**src/rtl/vc_arbiter_if.sv**
```systemverilog
`default_nettype none
// ============================================================================
// Module   : vc_arbiter_if
// Purpose  : Bundles the VC-FIFO read side, the destination-FIFO write side
//            and the status outputs of vc_arbiter into one interface.
// Ports    : master - arbiter view (pops, pushes, data_out, counters, idle
//                     are outputs; FIFO flags/data and active are inputs)
//            slave  - environment view (directions mirrored)
// Revision : 1.0 - initial release
// ============================================================================
interface vc_arbiter_if #(
   parameter int DATA_WIDTH = 6
);
   logic                  active;
   logic                  vc0_empty;
   logic                  vc1_empty;
   logic [DATA_WIDTH-1:0] vc0_data;
   logic [DATA_WIDTH-1:0] vc1_data;
   logic                  d0_almost_full;
   logic                  d1_almost_full;
   logic                  vc0_pop;
   logic                  vc1_pop;
   logic                  d0_push;
   logic                  d1_push;
   logic [DATA_WIDTH-1:0] data_out;
   logic [7:0]            fwd_count_d0;
   logic [7:0]            fwd_count_d1;
   logic                  idle;

   modport master (
      input  active, vc0_empty, vc1_empty, vc0_data, vc1_data,
             d0_almost_full, d1_almost_full,
      output vc0_pop, vc1_pop, d0_push, d1_push, data_out,
             fwd_count_d0, fwd_count_d1, idle
   );

   modport slave (
      output active, vc0_empty, vc1_empty, vc0_data, vc1_data,
             d0_almost_full, d1_almost_full,
      input  vc0_pop, vc1_pop, d0_push, d1_push, data_out,
             fwd_count_d0, fwd_count_d1, idle
   );
endinterface
`default_nettype wire

```
**src/rtl/vc_arbiter.sv**
```systemverilog
`default_nettype none
// ============================================================================
// Module   : vc_arbiter
// Purpose  : Pops words from two virtual-channel FIFOs with weighted priority
//            toward VC0 and routes each word, by its destination bit, into
//            destination FIFO D0 or D1. Pop-to-push latency is two cycles.
// Ports    : clk   - clock, all state on the rising edge
//            reset - synchronous, active-high; discards in-flight words
//            bus   - vc_arbiter_if.master: active, VC empty/data, D
//                    almost-full in; pops (combinational), pushes, data_out,
//                    per-destination counters and idle (registered) out
// Revision : 1.0 - initial release
// ============================================================================
module vc_arbiter #(
   parameter int DATA_WIDTH = 6,
   parameter int DEST_BIT   = 4,
   parameter int VC0_WEIGHT = 3
) (
   input  logic         clk,
   input  logic         reset,
   vc_arbiter_if.master bus
);
   localparam logic [2:0] C_WEIGHT = 3'(VC0_WEIGHT);

   logic                  eligible;
   logic                  grant0;
   logic                  grant1;
   logic [DATA_WIDTH-1:0] word;

   logic [2:0]            wcnt_q,     wcnt_d;
   logic                  s1_valid_q, s1_valid_d;
   logic                  s1_vc_q,    s1_vc_d;
   logic [DATA_WIDTH-1:0] data_out_q, data_out_d;
   logic                  d0_push_q,  d0_push_d;
   logic                  d1_push_q,  d1_push_d;
   logic [7:0]            cnt0_q,     cnt0_d;
   logic [7:0]            cnt1_q,     cnt1_d;
   logic                  idle_q,     idle_d;

   always_comb begin
      // The destination of the next word is unknown until it is read, so
      // either almost-full flag blocks every pop.
      eligible = bus.active & ~reset & ~bus.d0_almost_full & ~bus.d1_almost_full;

      // wcnt never exceeds C_WEIGHT, so "not below the weight" means the
      // VC0 burst is used up and a waiting VC1 takes the grant.
      grant0 = eligible & ~bus.vc0_empty & (bus.vc1_empty | (wcnt_q < C_WEIGHT));
      grant1 = eligible & ~bus.vc1_empty & ~grant0;

      wcnt_d = wcnt_q;
      if (grant1) begin
         wcnt_d = 3'd0;
      end else if (grant0 && (wcnt_q < C_WEIGHT)) begin
         wcnt_d = wcnt_q + 3'd1;
      end

      s1_valid_d = grant0 | grant1;
      s1_vc_d    = grant1;

      // The word popped last cycle is now on the selected FIFO's output.
      word       = s1_vc_q ? bus.vc1_data : bus.vc0_data;
      d0_push_d  = s1_valid_q & ~word[DEST_BIT];
      d1_push_d  = s1_valid_q &  word[DEST_BIT];
      data_out_d = s1_valid_q ? word : data_out_q;

      cnt0_d = cnt0_q + {7'd0, d0_push_q};
      cnt1_d = cnt1_q + {7'd0, d1_push_q};

      idle_d = ~s1_valid_q & ~(d0_push_d | d1_push_d) & bus.vc0_empty & bus.vc1_empty;
   end

   always_ff @(posedge clk) begin
      if (reset) begin
         wcnt_q     <= 3'd0;
         s1_valid_q <= 1'b0;
         s1_vc_q    <= 1'b0;
         data_out_q <= '0;
         d0_push_q  <= 1'b0;
         d1_push_q  <= 1'b0;
         cnt0_q     <= 8'd0;
         cnt1_q     <= 8'd0;
         idle_q     <= 1'b1;
      end else begin
         wcnt_q     <= wcnt_d;
         s1_valid_q <= s1_valid_d;
         s1_vc_q    <= s1_vc_d;
         data_out_q <= data_out_d;
         d0_push_q  <= d0_push_d;
         d1_push_q  <= d1_push_d;
         cnt0_q     <= cnt0_d;
         cnt1_q     <= cnt1_d;
         idle_q     <= idle_d;
      end
   end

   assign bus.vc0_pop      = grant0;
   assign bus.vc1_pop      = grant1;
   assign bus.d0_push      = d0_push_q;
   assign bus.d1_push      = d1_push_q;
   assign bus.data_out     = data_out_q;
   assign bus.fwd_count_d0 = cnt0_q;
   assign bus.fwd_count_d1 = cnt1_q;
   assign bus.idle         = idle_q;
endmodule
`default_nettype wire

```
**src/flat_wrapper.sv**
```systemverilog
// flat-port wrapper written by rule: the top's interface ports become plain ports
module vc_arbiter_flat 
#(
   parameter int DATA_WIDTH = 6,
   parameter int DEST_BIT   = 4,
   parameter int VC0_WEIGHT = 3
)
  (clk, reset, bus_active, bus_vc0_empty, bus_vc1_empty, bus_vc0_data, bus_vc1_data, bus_d0_almost_full, bus_d1_almost_full, bus_vc0_pop, bus_vc1_pop, bus_d0_push, bus_d1_push, bus_data_out, bus_fwd_count_d0, bus_fwd_count_d1, bus_idle);
  vc_arbiter_if #(.DATA_WIDTH(DATA_WIDTH)) bus_i ();
  input  logic clk;
  input  logic reset;
  input wire logic [$bits(bus_i.active)-1:0] bus_active;
  input wire logic [$bits(bus_i.vc0_empty)-1:0] bus_vc0_empty;
  input wire logic [$bits(bus_i.vc1_empty)-1:0] bus_vc1_empty;
  input wire logic [$bits(bus_i.vc0_data)-1:0] bus_vc0_data;
  input wire logic [$bits(bus_i.vc1_data)-1:0] bus_vc1_data;
  input wire logic [$bits(bus_i.d0_almost_full)-1:0] bus_d0_almost_full;
  input wire logic [$bits(bus_i.d1_almost_full)-1:0] bus_d1_almost_full;
  output wire logic [$bits(bus_i.vc0_pop)-1:0] bus_vc0_pop;
  output wire logic [$bits(bus_i.vc1_pop)-1:0] bus_vc1_pop;
  output wire logic [$bits(bus_i.d0_push)-1:0] bus_d0_push;
  output wire logic [$bits(bus_i.d1_push)-1:0] bus_d1_push;
  output wire logic [$bits(bus_i.data_out)-1:0] bus_data_out;
  output wire logic [$bits(bus_i.fwd_count_d0)-1:0] bus_fwd_count_d0;
  output wire logic [$bits(bus_i.fwd_count_d1)-1:0] bus_fwd_count_d1;
  output wire logic [$bits(bus_i.idle)-1:0] bus_idle;
  assign bus_i.active = bus_active;
  assign bus_i.vc0_empty = bus_vc0_empty;
  assign bus_i.vc1_empty = bus_vc1_empty;
  assign bus_i.vc0_data = bus_vc0_data;
  assign bus_i.vc1_data = bus_vc1_data;
  assign bus_i.d0_almost_full = bus_d0_almost_full;
  assign bus_i.d1_almost_full = bus_d1_almost_full;
  assign bus_vc0_pop = bus_i.vc0_pop;
  assign bus_vc1_pop = bus_i.vc1_pop;
  assign bus_d0_push = bus_i.d0_push;
  assign bus_d1_push = bus_i.d1_push;
  assign bus_data_out = bus_i.data_out;
  assign bus_fwd_count_d0 = bus_i.fwd_count_d0;
  assign bus_fwd_count_d1 = bus_i.fwd_count_d1;
  assign bus_idle = bus_i.idle;
  vc_arbiter #(.DATA_WIDTH(DATA_WIDTH), .DEST_BIT(DEST_BIT), .VC0_WEIGHT(VC0_WEIGHT)) u_core (.clk(clk), .reset(reset), .bus(bus_i));
endmodule
```
**config.mk**
```make
export PLATFORM = ihp-sg13g2
export DESIGN_NAME = vc_arbiter_flat
export DESIGN_NICKNAME = d
export VERILOG_FILES = /design/src/rtl/vc_arbiter_if.sv /design/src/rtl/vc_arbiter.sv /design/src/flat_wrapper.sv
export SDC_FILE = /design/constraint.sdc
export NUM_CORES = 1
export LEC_CHECK = 0
export BUFFER_PORTS_ARGS = -buffer_cell sg13g2_buf_4
export CAP_MARGIN = 20
export CORE_UTILIZATION = 42
export CTS_CLUSTER_DIAMETER = 50
export CTS_CLUSTER_SIZE = 8
export DETAILED_ROUTE_END_ITERATION = 7
export PLACE_DENSITY = 0.67
export SYNTH_ARGS = -nofsm -noshare
export SYNTH_HDL_FRONTEND = slang
export SYNTH_SLANG_ARGS = --single-unit
```
**constraint.sdc**
```tcl
create_clock -name clk -period 1.7 [get_ports clk]
set_input_delay 0.255 -clock clk [delete_from_list [all_inputs] [get_ports clk]]
set_output_delay 0.255 -clock clk [all_outputs]
set_load 0.01 [all_outputs]
```
After elaboration in Yosys (flattened, before gate mapping)
Cells that the tools add are included.
{"block": "word_totals", "reg_bits": 30, "wordCells": 40, "in_bits": 19, "output_inout_bits": 27}
{"block": "classes", "add_sub_neg": 3, "mux": 1, "n_bitwise": 24, "order_cmp": 1, "reduce_logical": 2}
{"op": "$add 8x1->8", "count": 2}
{"op": "$and 1x1->1", "count": 12}
{"op": "$not 1->1", "count": 9}
{"op": "$mux 6", "count": 1}
{"op": "$add 3x1->3 const B", "count": 1}
{"op": "$lt 3x2->1 const B", "count": 1}
{"op": "$or 1x1->1", "count": 3}
{"op": "$reduce_or 2->1", "count": 1}
{"op": "$logic_and 1x1->1", "count": 1}

Depth between registers and ports, before layout
Gate-level depths: netlist of the first run.
{"block": "logic_depth", "ltp_word": 9, "depth_mapped": 5, "depth_no_buf": 4}

Worst setup path before layout of the first run
No wires, ideal clock.
{"block": "synth_timing", "path_kind": "input to output", "start": "input bus_active", "end": "output bus_vc1_pop", "required_ns": 1.445, "n_path_buf": 1, "path_stages": 4, "arrival_ns": 0.751, "slack_ns": 0.694, "cell_sequence": "inv_1 -> or4_1 -> buf_1 -> nor3_1"}
{"block": "synth_via", "elab_chain_cells": 7, "word_cells_on_any_way": 8, "classes_between": "bitwise (8)"}
{"element": "start, declared", "line_no": "flat_wrapper.sv:12", "source": "input wire logic [$bits(bus_i.active)-1:0] bus_active;"}
{"element": "$and 1x1->1 * (3 in a row)", "line_no": "vc_arbiter.sv:43", "source": "eligible = bus.active & ~reset & ~bus.d0_almost_full & ~bus.d1_almost_full;"}
{"element": "$and 1x1->1 (2 in a row)", "line_no": "vc_arbiter.sv:47", "source": "grant0 = eligible & ~bus.vc0_empty & (bus.vc1_empty | (wcnt_q < C_WEIGHT));"}
{"element": "$not 1->1", "line_no": "vc_arbiter.sv:48", "source": "grant1 = eligible & ~bus.vc1_empty & ~grant0;"}
{"element": "$and 1x1->1 *", "line_no": "vc_arbiter.sv:48"}
{"element": "end, declared", "line_no": "flat_wrapper.sv:20", "source": "output wire logic [$bits(bus_i.vc1_pop)-1:0] bus_vc1_pop;"}
Every way passes the cells marked *; elsewhere a longest branch is shown, timed or not.

Worst setup path in the final report of the first run
Ends and elaborated chain as after synthesis.

==> out/metrics.csv, run 1 <==
metric;value;unit
status;complete, no violations;
crit_required;1.44;ns
finalSetupViolCount;0;
clk_latency;0.22;ns
yosysSeqAreaShare;0.572;
p_leak;165;nW
total_power;0.00139;W
synth_area;2570;um^2
grt_max_degree;9;
p_seq_frac;0.695;
grt_use_total;0.0545;
clockRootBuffer;buf_4;
ys_ff_latch;30;
holdWs;0.204;ns
drv_fanout;0;
dp.final_hpwl;3690;um
p_int;0.00119;W
arrival;0.91;ns
use_metal4;0;
swShare;0.141;
worstMarginPinSlew;0.283;ns
antenna_found_initial;0;
netlist_top_cells_area;dfrbpq_1, nor2_1, xnor2_1;
syn_area_per_cell;17.7;um^2
synth_top_area_frac;0.572;
diodes;0;
fin_nets;248;
place_ws;0.522;ns
ys.warnings.count;1;
firstDrtPassIters;4;
clock_skew;0.00287;ns
clk_pin_slew;0.04;ns
io_buffers;45;
vias;1112;
io_pins;46;
multi_input_area;994;um^2
relSlewSlack;0.887;
fill_cells;314;
synth.distinct_cells;24;
timing.final.ws_setup;0.531;ns
synth_top_area_cell;dfrbpq_1;
synthCells;145;
cellPowerDensity;389;nW/um^2
h-tree-depth;3;
fin_setup_tns;0;ns
ctsLongestPathBuffers;2;
fp.dieH;113;um
tap_cells;0;
cts_sinks;30;
grt_overflow;0;
ant_nets;0;
cts_buffers;9;
p_comb_frac;0.045;
drive_gt1_frac;0.236;
initial_core_util;0.437;
routed_wl;4580;um
clockPowerShare;0.260;
via_per_inst;4.86;
peakVddDrop;4550;uV
globalplace.congestion;0.532;
finalCritPeriodShare;0.688;
grt_util_metal3;0.0762;
min_period;1.17;ns
start_kind;primary input;
hold_buffers;0;
timing_worst_setup_path_type;in -> out;
final-hold-violation-count;0;
fmax;855;MHz
drt-initial-drc-count;39;
grt_pass1_vias;1190;
slew_violations;0;
core-area;5880;um^2
grt_util_metal2;0.151;
die_w;113;um
rsz0062_at_grt;no;
rows;20;
hold_path_class;in -> reg;
seq_area;1470;um^2
cp_max_fo;7;
dieArea;12800;um^2
cts_tree;done;
grt_pass1_wl;7390;um
drv_cap;0;
p_sw;0.000195;W
syn2layout_area_growth;38.7;%
wire_per_inst;20.0;um
drc;0;
ctsResizeCount;0;
cts_setup_buffers;0;
crit_path_end_kind;primary output;
top_usage_layer;Metal2;
[per-stage QoR]
stage	cell area, um^2	cells	util
5_1_grt	3570	229	0.607
4_1_cts	3570	229	0.607
3_5_place_dp	3430	218	0.583
2_1_floorplan	2780	174	-
6_report	3570	229	0.607
3_3_place_gp	3430	218	0.583
[cell usage after synthesis]
cell type / n
a221oi_1: 1
tiehi: 1
a21oi_1: 9
nand3_1: 4
nand3b_1: 1
buf_1: 5
nor4_1: 1
mux2_1: 6
o21ai_1: 2
nand2_1: 3
xnor2_1: 12
or4_1: 1
nor2b_1: 8
dfrbpq_1: 30
nand4_1: 2
nor3_1: 10
xor2_1: 4
buf_2: 1
nor2_1: 29
and2_1: 1
or2_1: 2
a22oi_1: 1
nand2b_1: 1
inv_1: 10
[registers in the layout (all words and copies together) (netlist names)]
signal                   flops
u_core.wcnt_q                3
u_core.bus.data_out          6
u_core.s1_vc_q               1
u_core.bus.d1_push           1
u_core.bus.fwd_count_d1      8
u_core.bus.idle              1
u_core.s1_valid_q            1
u_core.bus.fwd_count_d0      8
u_core.bus.d0_push           1
[critical path, stage by stage]
cell and delay, ns:
buf_4 0.06, inv_1 0.04, or4_1 0.29, nor3_1 0.15, buf_4 0.13
[power groups by stage]
stage                     Combinational [W]  Clock, W  Sequential [W]
after floorplan                   0.0000262         0        0.000973
after global placement            0.0000617         0        0.000973
after detailed placement          0.0000625         0        0.000974
after CTS                         0.0000628  0.000372        0.000963
after global routing              0.0000699  0.000403        0.000963
final                             0.0000629  0.000360        0.000963
[layout by cell type (no fill, tap or decap), types with 3 or more instances in the layout]
| cell | Yosys | routed |
|---|---|---|
| buf_4 | 0 | 54 |
| nor2_1 | 29 | 29 |
| nand3_1 | 4 | 4 |
| mux2_1 | 6 | 6 |
| nand2_1 | 3 | 3 |
| nor3_1 | 10 | 10 |
| buf_1 | 5 | 5 |
| xnor2_1 | 12 | 12 |
| nor2b_1 | 8 | 8 |
| tiehi | 1 | 30 |
| dfrbpq_1 | 30 | 30 |
| xor2_1 | 4 | 4 |
| inv_1 | 10 | 12 |
| a21oi_1 | 9 | 9 |
[kinds of logic after synthesis]
kind of cell	Yosys count	synth area share
mux	6	0.0423
buf+inv	16	0.0388
flops	30	0.572
other cells	1	0.00282
compound gates	13	0.0487
simple gates	63	0.205
xor+xnor	16	0.0903
[layout make-up]
class | count | share of cell area
Inverter | 10 | 0.0153
Tie cell | 30 | 0.0610
Clock inverter | 2 | 0.00305
Timing Repair Buffer | 50 | 0.193
Multi-Input combinational cell | 98 | 0.279
Clock buffer | 9 | 0.0366
Sequential cell | 30 | 0.412
[metal layers]
metal,wire length [um],vias to the layer above
Metal1,-,635
Metal2,2780,460
Metal3,1740,15
Metal4,46,2
Metal5,2,-
[worst paths after layout]
kind | start | endpoint | depth (start not counted) | slack, ns
setup / recovery | bus_active | bus_vc1_pop | 5 | 0.53
hold / removal | bus_vc0_empty | u_core.s1_valid_q | 2 | 0.20
setup reg to reg | u_core.bus.d0_push | u_core.bus.fwd_count_d0[5] | 4 | 0.68
hold reg to reg | u_core.wcnt_q[2] | u_core.wcnt_q[2] | 2 | 0.31
Power figures use the tool's default switching activity.
==> inputs of run 2 (changes only) <==
clock period = 1.18 ns   (was 1.7 ns; I/O delays follow)
==> run 2 against run 1 <==
Combinational power up 45%. Design area unchanged. Final cell count unchanged. Via count down 2.5%. Die area unchanged. Clock skew up 0.0011 ns. Non-clock buffer count unchanged. Largest cell class unchanged. Largest power group unchanged. Highest routed layer is now Metal4.
==> out/metrics.csv, run 2 (synthesized netlist as in run 1, its figures left out) <==
metric;value;unit;change
globalplace.congestion;0.549;;+3.3%
ctsLongestPathBuffers;2;;unchanged
routed_wl;4350;um;-5.0%
dp.final_hpwl;3530;um;-4.2%
hold_path_class;in -> reg;;
fmax;996;MHz;
fin_setup_tns;0;ns;unchanged
io_pins;46;;unchanged
slew_violations;0;;unchanged
io_buffers;45;;unchanged
crit_required;1.00;ns;-0.44 ns
arrival;0.83;ns;-0.08 ns
firstDrtPassIters;4;;unchanged
hold_buffers;0;;unchanged
drive_gt1_frac;0.236;;unchanged
clock_skew;0.00399;ns;+0.00112 ns
place_ws;0.170;ns;-0.352 ns
grt_util_metal2;0.139;;-0.0117
rows;20;;unchanged
worstMarginPinSlew;0.262;ns;-0.0207 ns
drv_cap;0;;unchanged
rsz0062_at_grt;no;;
initial_core_util;0.437;;unchanged
grt_overflow;0;;unchanged
grt_pass1_vias;1095;;-8.0%
critPathSlowestCell;dfrbpq_1;;
cellPowerDensity;558;nW/um^2;+44%
diodes;0;;unchanged
core-area;5880;um^2;unchanged
path_delay_family;simple AND/OR/NAND/NOR gates;;
timing_worst_setup_path_type;reg -> out;;
clk_latency;0.21;ns;about the same
finalSetupViolCount;0;;unchanged
cts_tree;done;;
clockRootBuffer;buf_4;;
ctsResizeCount;0;;unchanged
grt_use_total;0.0505;;-0.00393
syn2layout_area_growth;38.7;%;unchanged
dieArea;12800;um^2;unchanged
drv_fanout;0;;unchanged
finalCritPeriodShare;0.851;;
final_cell_mix;buf_4, dfrbpq_1, tiehi, nor2_1;;
grt_pass1_wl;6880;um;-6.8%
fp.dieH;113;um;unchanged
worstPathBufferInverterCount;1;;-2
grt_util_metal3;0.0714;;-0.00487
vias;1084;;-2.5%
layout_commonest_cell;buf_4;;
holdWs;0.122;ns;-0.0823 ns
crit_path_end_kind;primary output;;
crit_chain;or2_1 -> a21oi_1 -> nor3_1 -> buf_4;;
critPathMaxStageDelay;0.21;ns;-0.08 ns
antenna_found_initial;0;;unchanged
final-hold-violation-count;0;;unchanged
metal2_length;2700;um;-3.2%
fin_nets;248;;unchanged
relSlewSlack;0.895;;+0.00827
h-tree-depth;3;;unchanged
min_period;1.00;ns;
via_per_inst;4.73;;-2.5%
drc;0;;unchanged
timing.final.ws_setup;0.176;ns;-0.355 ns
cts_setup_buffers;0;;unchanged
top_usage_layer;Metal2;;
cts_sinks;30;;unchanged
cp_max_fo;4;;-3
grt_max_degree;9;;unchanged
clk_pin_slew;0.04;ns;about the same
status;complete, no violations;;
use_metal4;0;;unchanged
p_leak;165;nW;-0.24%
total_power;0.00199;W;+44%
tap_cells;0;;unchanged
cts_buffers;9;;unchanged
peakVddDrop;5570;uV;+22%
ant_nets;0;;unchanged
start_kind;flop;;
route.metal3.wl;1610;um;-7.7%
die_w;113;um;unchanged
drt-initial-drc-count;57;;+46%
wire_per_inst;19.0;um;-5.0%
wl_metal4;42;um;-8.7%
-- run 2: worst paths after layout --
kind / endpoint / cells past startpoint / slack (ns) / start
hold / removal: u_core.bus.data_out[0] / 2 / 0.12 / reset
hold reg to reg: u_core.wcnt_q[2] / 2 / 0.31 / u_core.wcnt_q[2]
setup reg to reg: u_core.bus.fwd_count_d0[5] / 4 / 0.21 / u_core.bus.d0_push
setup / recovery: bus_vc1_pop / 4 / 0.18 / u_core.wcnt_q[2]
-- run 2: metal layers --
| metal | share of wire | vias to the layer above |
|---|---|---|
| Metal5 | 0 | - |
| Metal4 | 0.0097 | 0 |
| Metal3 | 0.37 | 10 |
| Metal2 | 0.62 | 438 |
| Metal1 | - | 636 |
-- run 2: final cells by class --
cell class,instances,area [um^2]
Fill cell,313,2310
Sequential cell,30,1470
Multi-Input combinational cell,98,994
Timing Repair Buffer,50,689
Tie cell,30,218
Clock buffer,9,131
Inverter,10,54.4
Clock inverter,2,10.9
-- run 2: stage by stage --
step | std cells | instance area, um^2 | util
after global routing | 229 | 3570 | 0.607
final | 229 | 3570 | 0.607
after floorplan | 174 | 2780 | -
after detailed placement | 218 | 3430 | 0.583
after CTS | 229 | 3570 | 0.607
after global placement | 218 | 3430 | 0.583
-- run 2: power breakdown --
group	switching [W]	internal, W
Sequential	0.00000427	0.00138
Combinational	0.0000414	0.0000496
Clock	0.000228	0.000283
Total	0.000273	0.00172
==> inputs of run 3 (changes only) <==
CORE_UTILIZATION = 50   (was 42)
GPL_ROUTABILITY_DRIVEN = 1   (was not set)
PLACE_DENSITY = 0.78   (was 0.67)
==> run 3 against run 2 <==
Worst setup slack worse by 0.028 ns. Power is 0.23% higher. Clock-buffer cell count did not move. Utilization increased by 13 points. Critical path type is now in -> out. Highest routed layer unchanged. Critical endpoint unchanged.
==> out/metrics.csv, run 3 (synthesized netlist as in run 1, its figures left out) <==
metric;value;unit;change
grt_pass1_vias;1170;;+6.8%
finalCritPeriodShare;0.874;;+0.0235
p_seq_frac;0.696;;-0.002
clockRootBuffer;buf_4;;
timing.final.ws_setup;0.148;ns;-0.0277 ns
routed_wl;4690;um;+7.8%
clk_pin_slew;0.04;ns;about the same
cts_setup_buffers;0;;unchanged
worstMarginPinSlew;0.280;ns;+0.0174 ns
fmax;969;MHz;-2.7%
min_period;1.03;ns;+0.0277 ns
status;complete, no violations;;
dieArea;11400;um^2;-11%
relSlewSlack;0.888;;-0.00696
metal2_length;2960;um;+9.9%
die_w;107;um;-5.8%
diodes;0;;unchanged
cts_buffers;9;;unchanged
hold_buffers;0;;unchanged
fin_nets;249;;+0.40%
drc;0;;unchanged
rsz0062_at_grt;no;;
drt-initial-drc-count;77;;+35%
via_per_inst;4.74;;+0.21%
wl_metal4;70;um;+67%
multi_input_area;994;um^2;unchanged
io_pins;46;;unchanged
final_cell_mix;buf_4, dfrbpq_1, tiehi, nor2_1;;
seq_area;1470;um^2;unchanged
cts_sinks;30;;unchanged
cellPowerDensity;558;nW/um^2;about the same
p_comb_frac;0.047;;about the same
drv_fanout;0;;unchanged
p_sw;0.000278;W;+1.7%
fin_setup_tns;0;ns;unchanged
io_buffers;45;;unchanged
vias;1091;;+0.65%
globalplace.congestion;0.511;;-7.0%
core-area;4830;um^2;-18%
antenna_found_initial;0;;unchanged
drive_gt1_frac;0.235;;-0.00103
place_ws;0.149;ns;-0.0211 ns
grt_max_degree;9;;unchanged
wire_per_inst;20.4;um;+7.3%
tap_cells;0;;unchanged
ctsLongestPathBuffers;2;;unchanged
arrival;0.85;ns;+0.02 ns
crit_path_end_kind;primary output;;
clockPowerShare;0.257;;about the same
syn2layout_area_growth;39.0;%;
h-tree-depth;3;;unchanged
clk_latency;0.22;ns;about the same
ant_nets;0;;unchanged
dp.final_hpwl;3840;um;+8.6%
firstDrtPassIters;4;;unchanged
fill_cells;224;;-28%
swShare;0.139;;+0.00199
p_int;0.00172;W;about the same
cp_max_fo;7;;+3
p_leak;100;nW;-39%
final-hold-violation-count;0;;unchanged
layout_commonest_cell;buf_4;;
peakVddDrop;4370;uV;-21%
initial_core_util;0.532;;+0.0946
fp.dieH;107;um;-5.8%
grt_overflow;0;;unchanged
top_layer;Metal4;;
timing_worst_setup_path_type;in -> out;;
drv_cap;0;;unchanged
clock_skew;0.00387;ns;-0.000124 ns
slew_violations;0;;unchanged
crit_required;1.00;ns;about the same
cts_tree;done;;
hold_path_class;in -> reg;;
grt_pass1_wl;7620;um;+11%
grt_use_total;0.0650;;+0.0145
ctsResizeCount;0;;unchanged
route.metal3.wl;1660;um;+2.9%
rows;18;;-10%
start_kind;primary input;;
finalSetupViolCount;0;;unchanged
==> run 3: cell types whose count changed in the layout (fill, tap and decap cells not counted), sizes merged <==
cell / change
buf: +1
==> run 3: final timing paths <==
path	cells past startpoint	endpoint	slack, ns	from
hold reg to reg	2	u_core.wcnt_q[2]	0.31	u_core.wcnt_q[2]
hold / removal	2	u_core.s1_vc_q	0.13	bus_vc1_empty
setup reg to reg	4	u_core.bus.fwd_count_d0[7]	0.18	u_core.bus.fwd_count_d0[0]
setup / recovery	5	bus_vc1_pop	0.15	bus_active
==> run 3: power groups by stage <==
stage / combinational [W] / clock [W] / sequential [W]
2_1_floorplan: 0.0000378 / 0 / 0.00140
3_3_place_gp: 0.0000880 / 0 / 0.00140
3_5_place_dp: 0.0000916 / 0 / 0.00140
4_1_cts: 0.0000921 / 0.000532 / 0.00139
5_1_grt: 0.000103 / 0.000577 / 0.00139
6_report: 0.0000936 / 0.000513 / 0.00139
==> run 3: cell type report <==
class	count	share of cell area
inverter	10	0.0152
timing repair buffer	51	0.195
clock buffer	9	0.0365
clock inverter	2	0.00305
tie	30	0.0609
sequential	30	0.411
multi-input combinational	98	0.278
==> run 3: stage by stage <==
stage,utilization,power [W],instance area (um^2),instances,hold slack [ns]
floorplan,-,0.00144,2780,174,0.236
global placement,0.710,0.00149,3430,219,0.292
detailed placement,0.710,0.00149,3430,219,0.300
CTS,0.739,0.00201,3570,230,0.119
global route,0.739,0.00207,3570,230,0.113
finish,0.739,0.00199,3570,230,0.129
==> run 3: layer usage <==
layer	vias to the layer above	GRT usage
Metal1	636	-
Metal2	447	0.184
Metal3	8	0.0880
Metal4	0	0
Metal5	-	0
==> run 3: critical path, stage by stage <==
cell	delay, ns
buf_4	0.06
inv_1	0.04
or4_1	0.30
nor3_1	0.14
buf_4	0.13
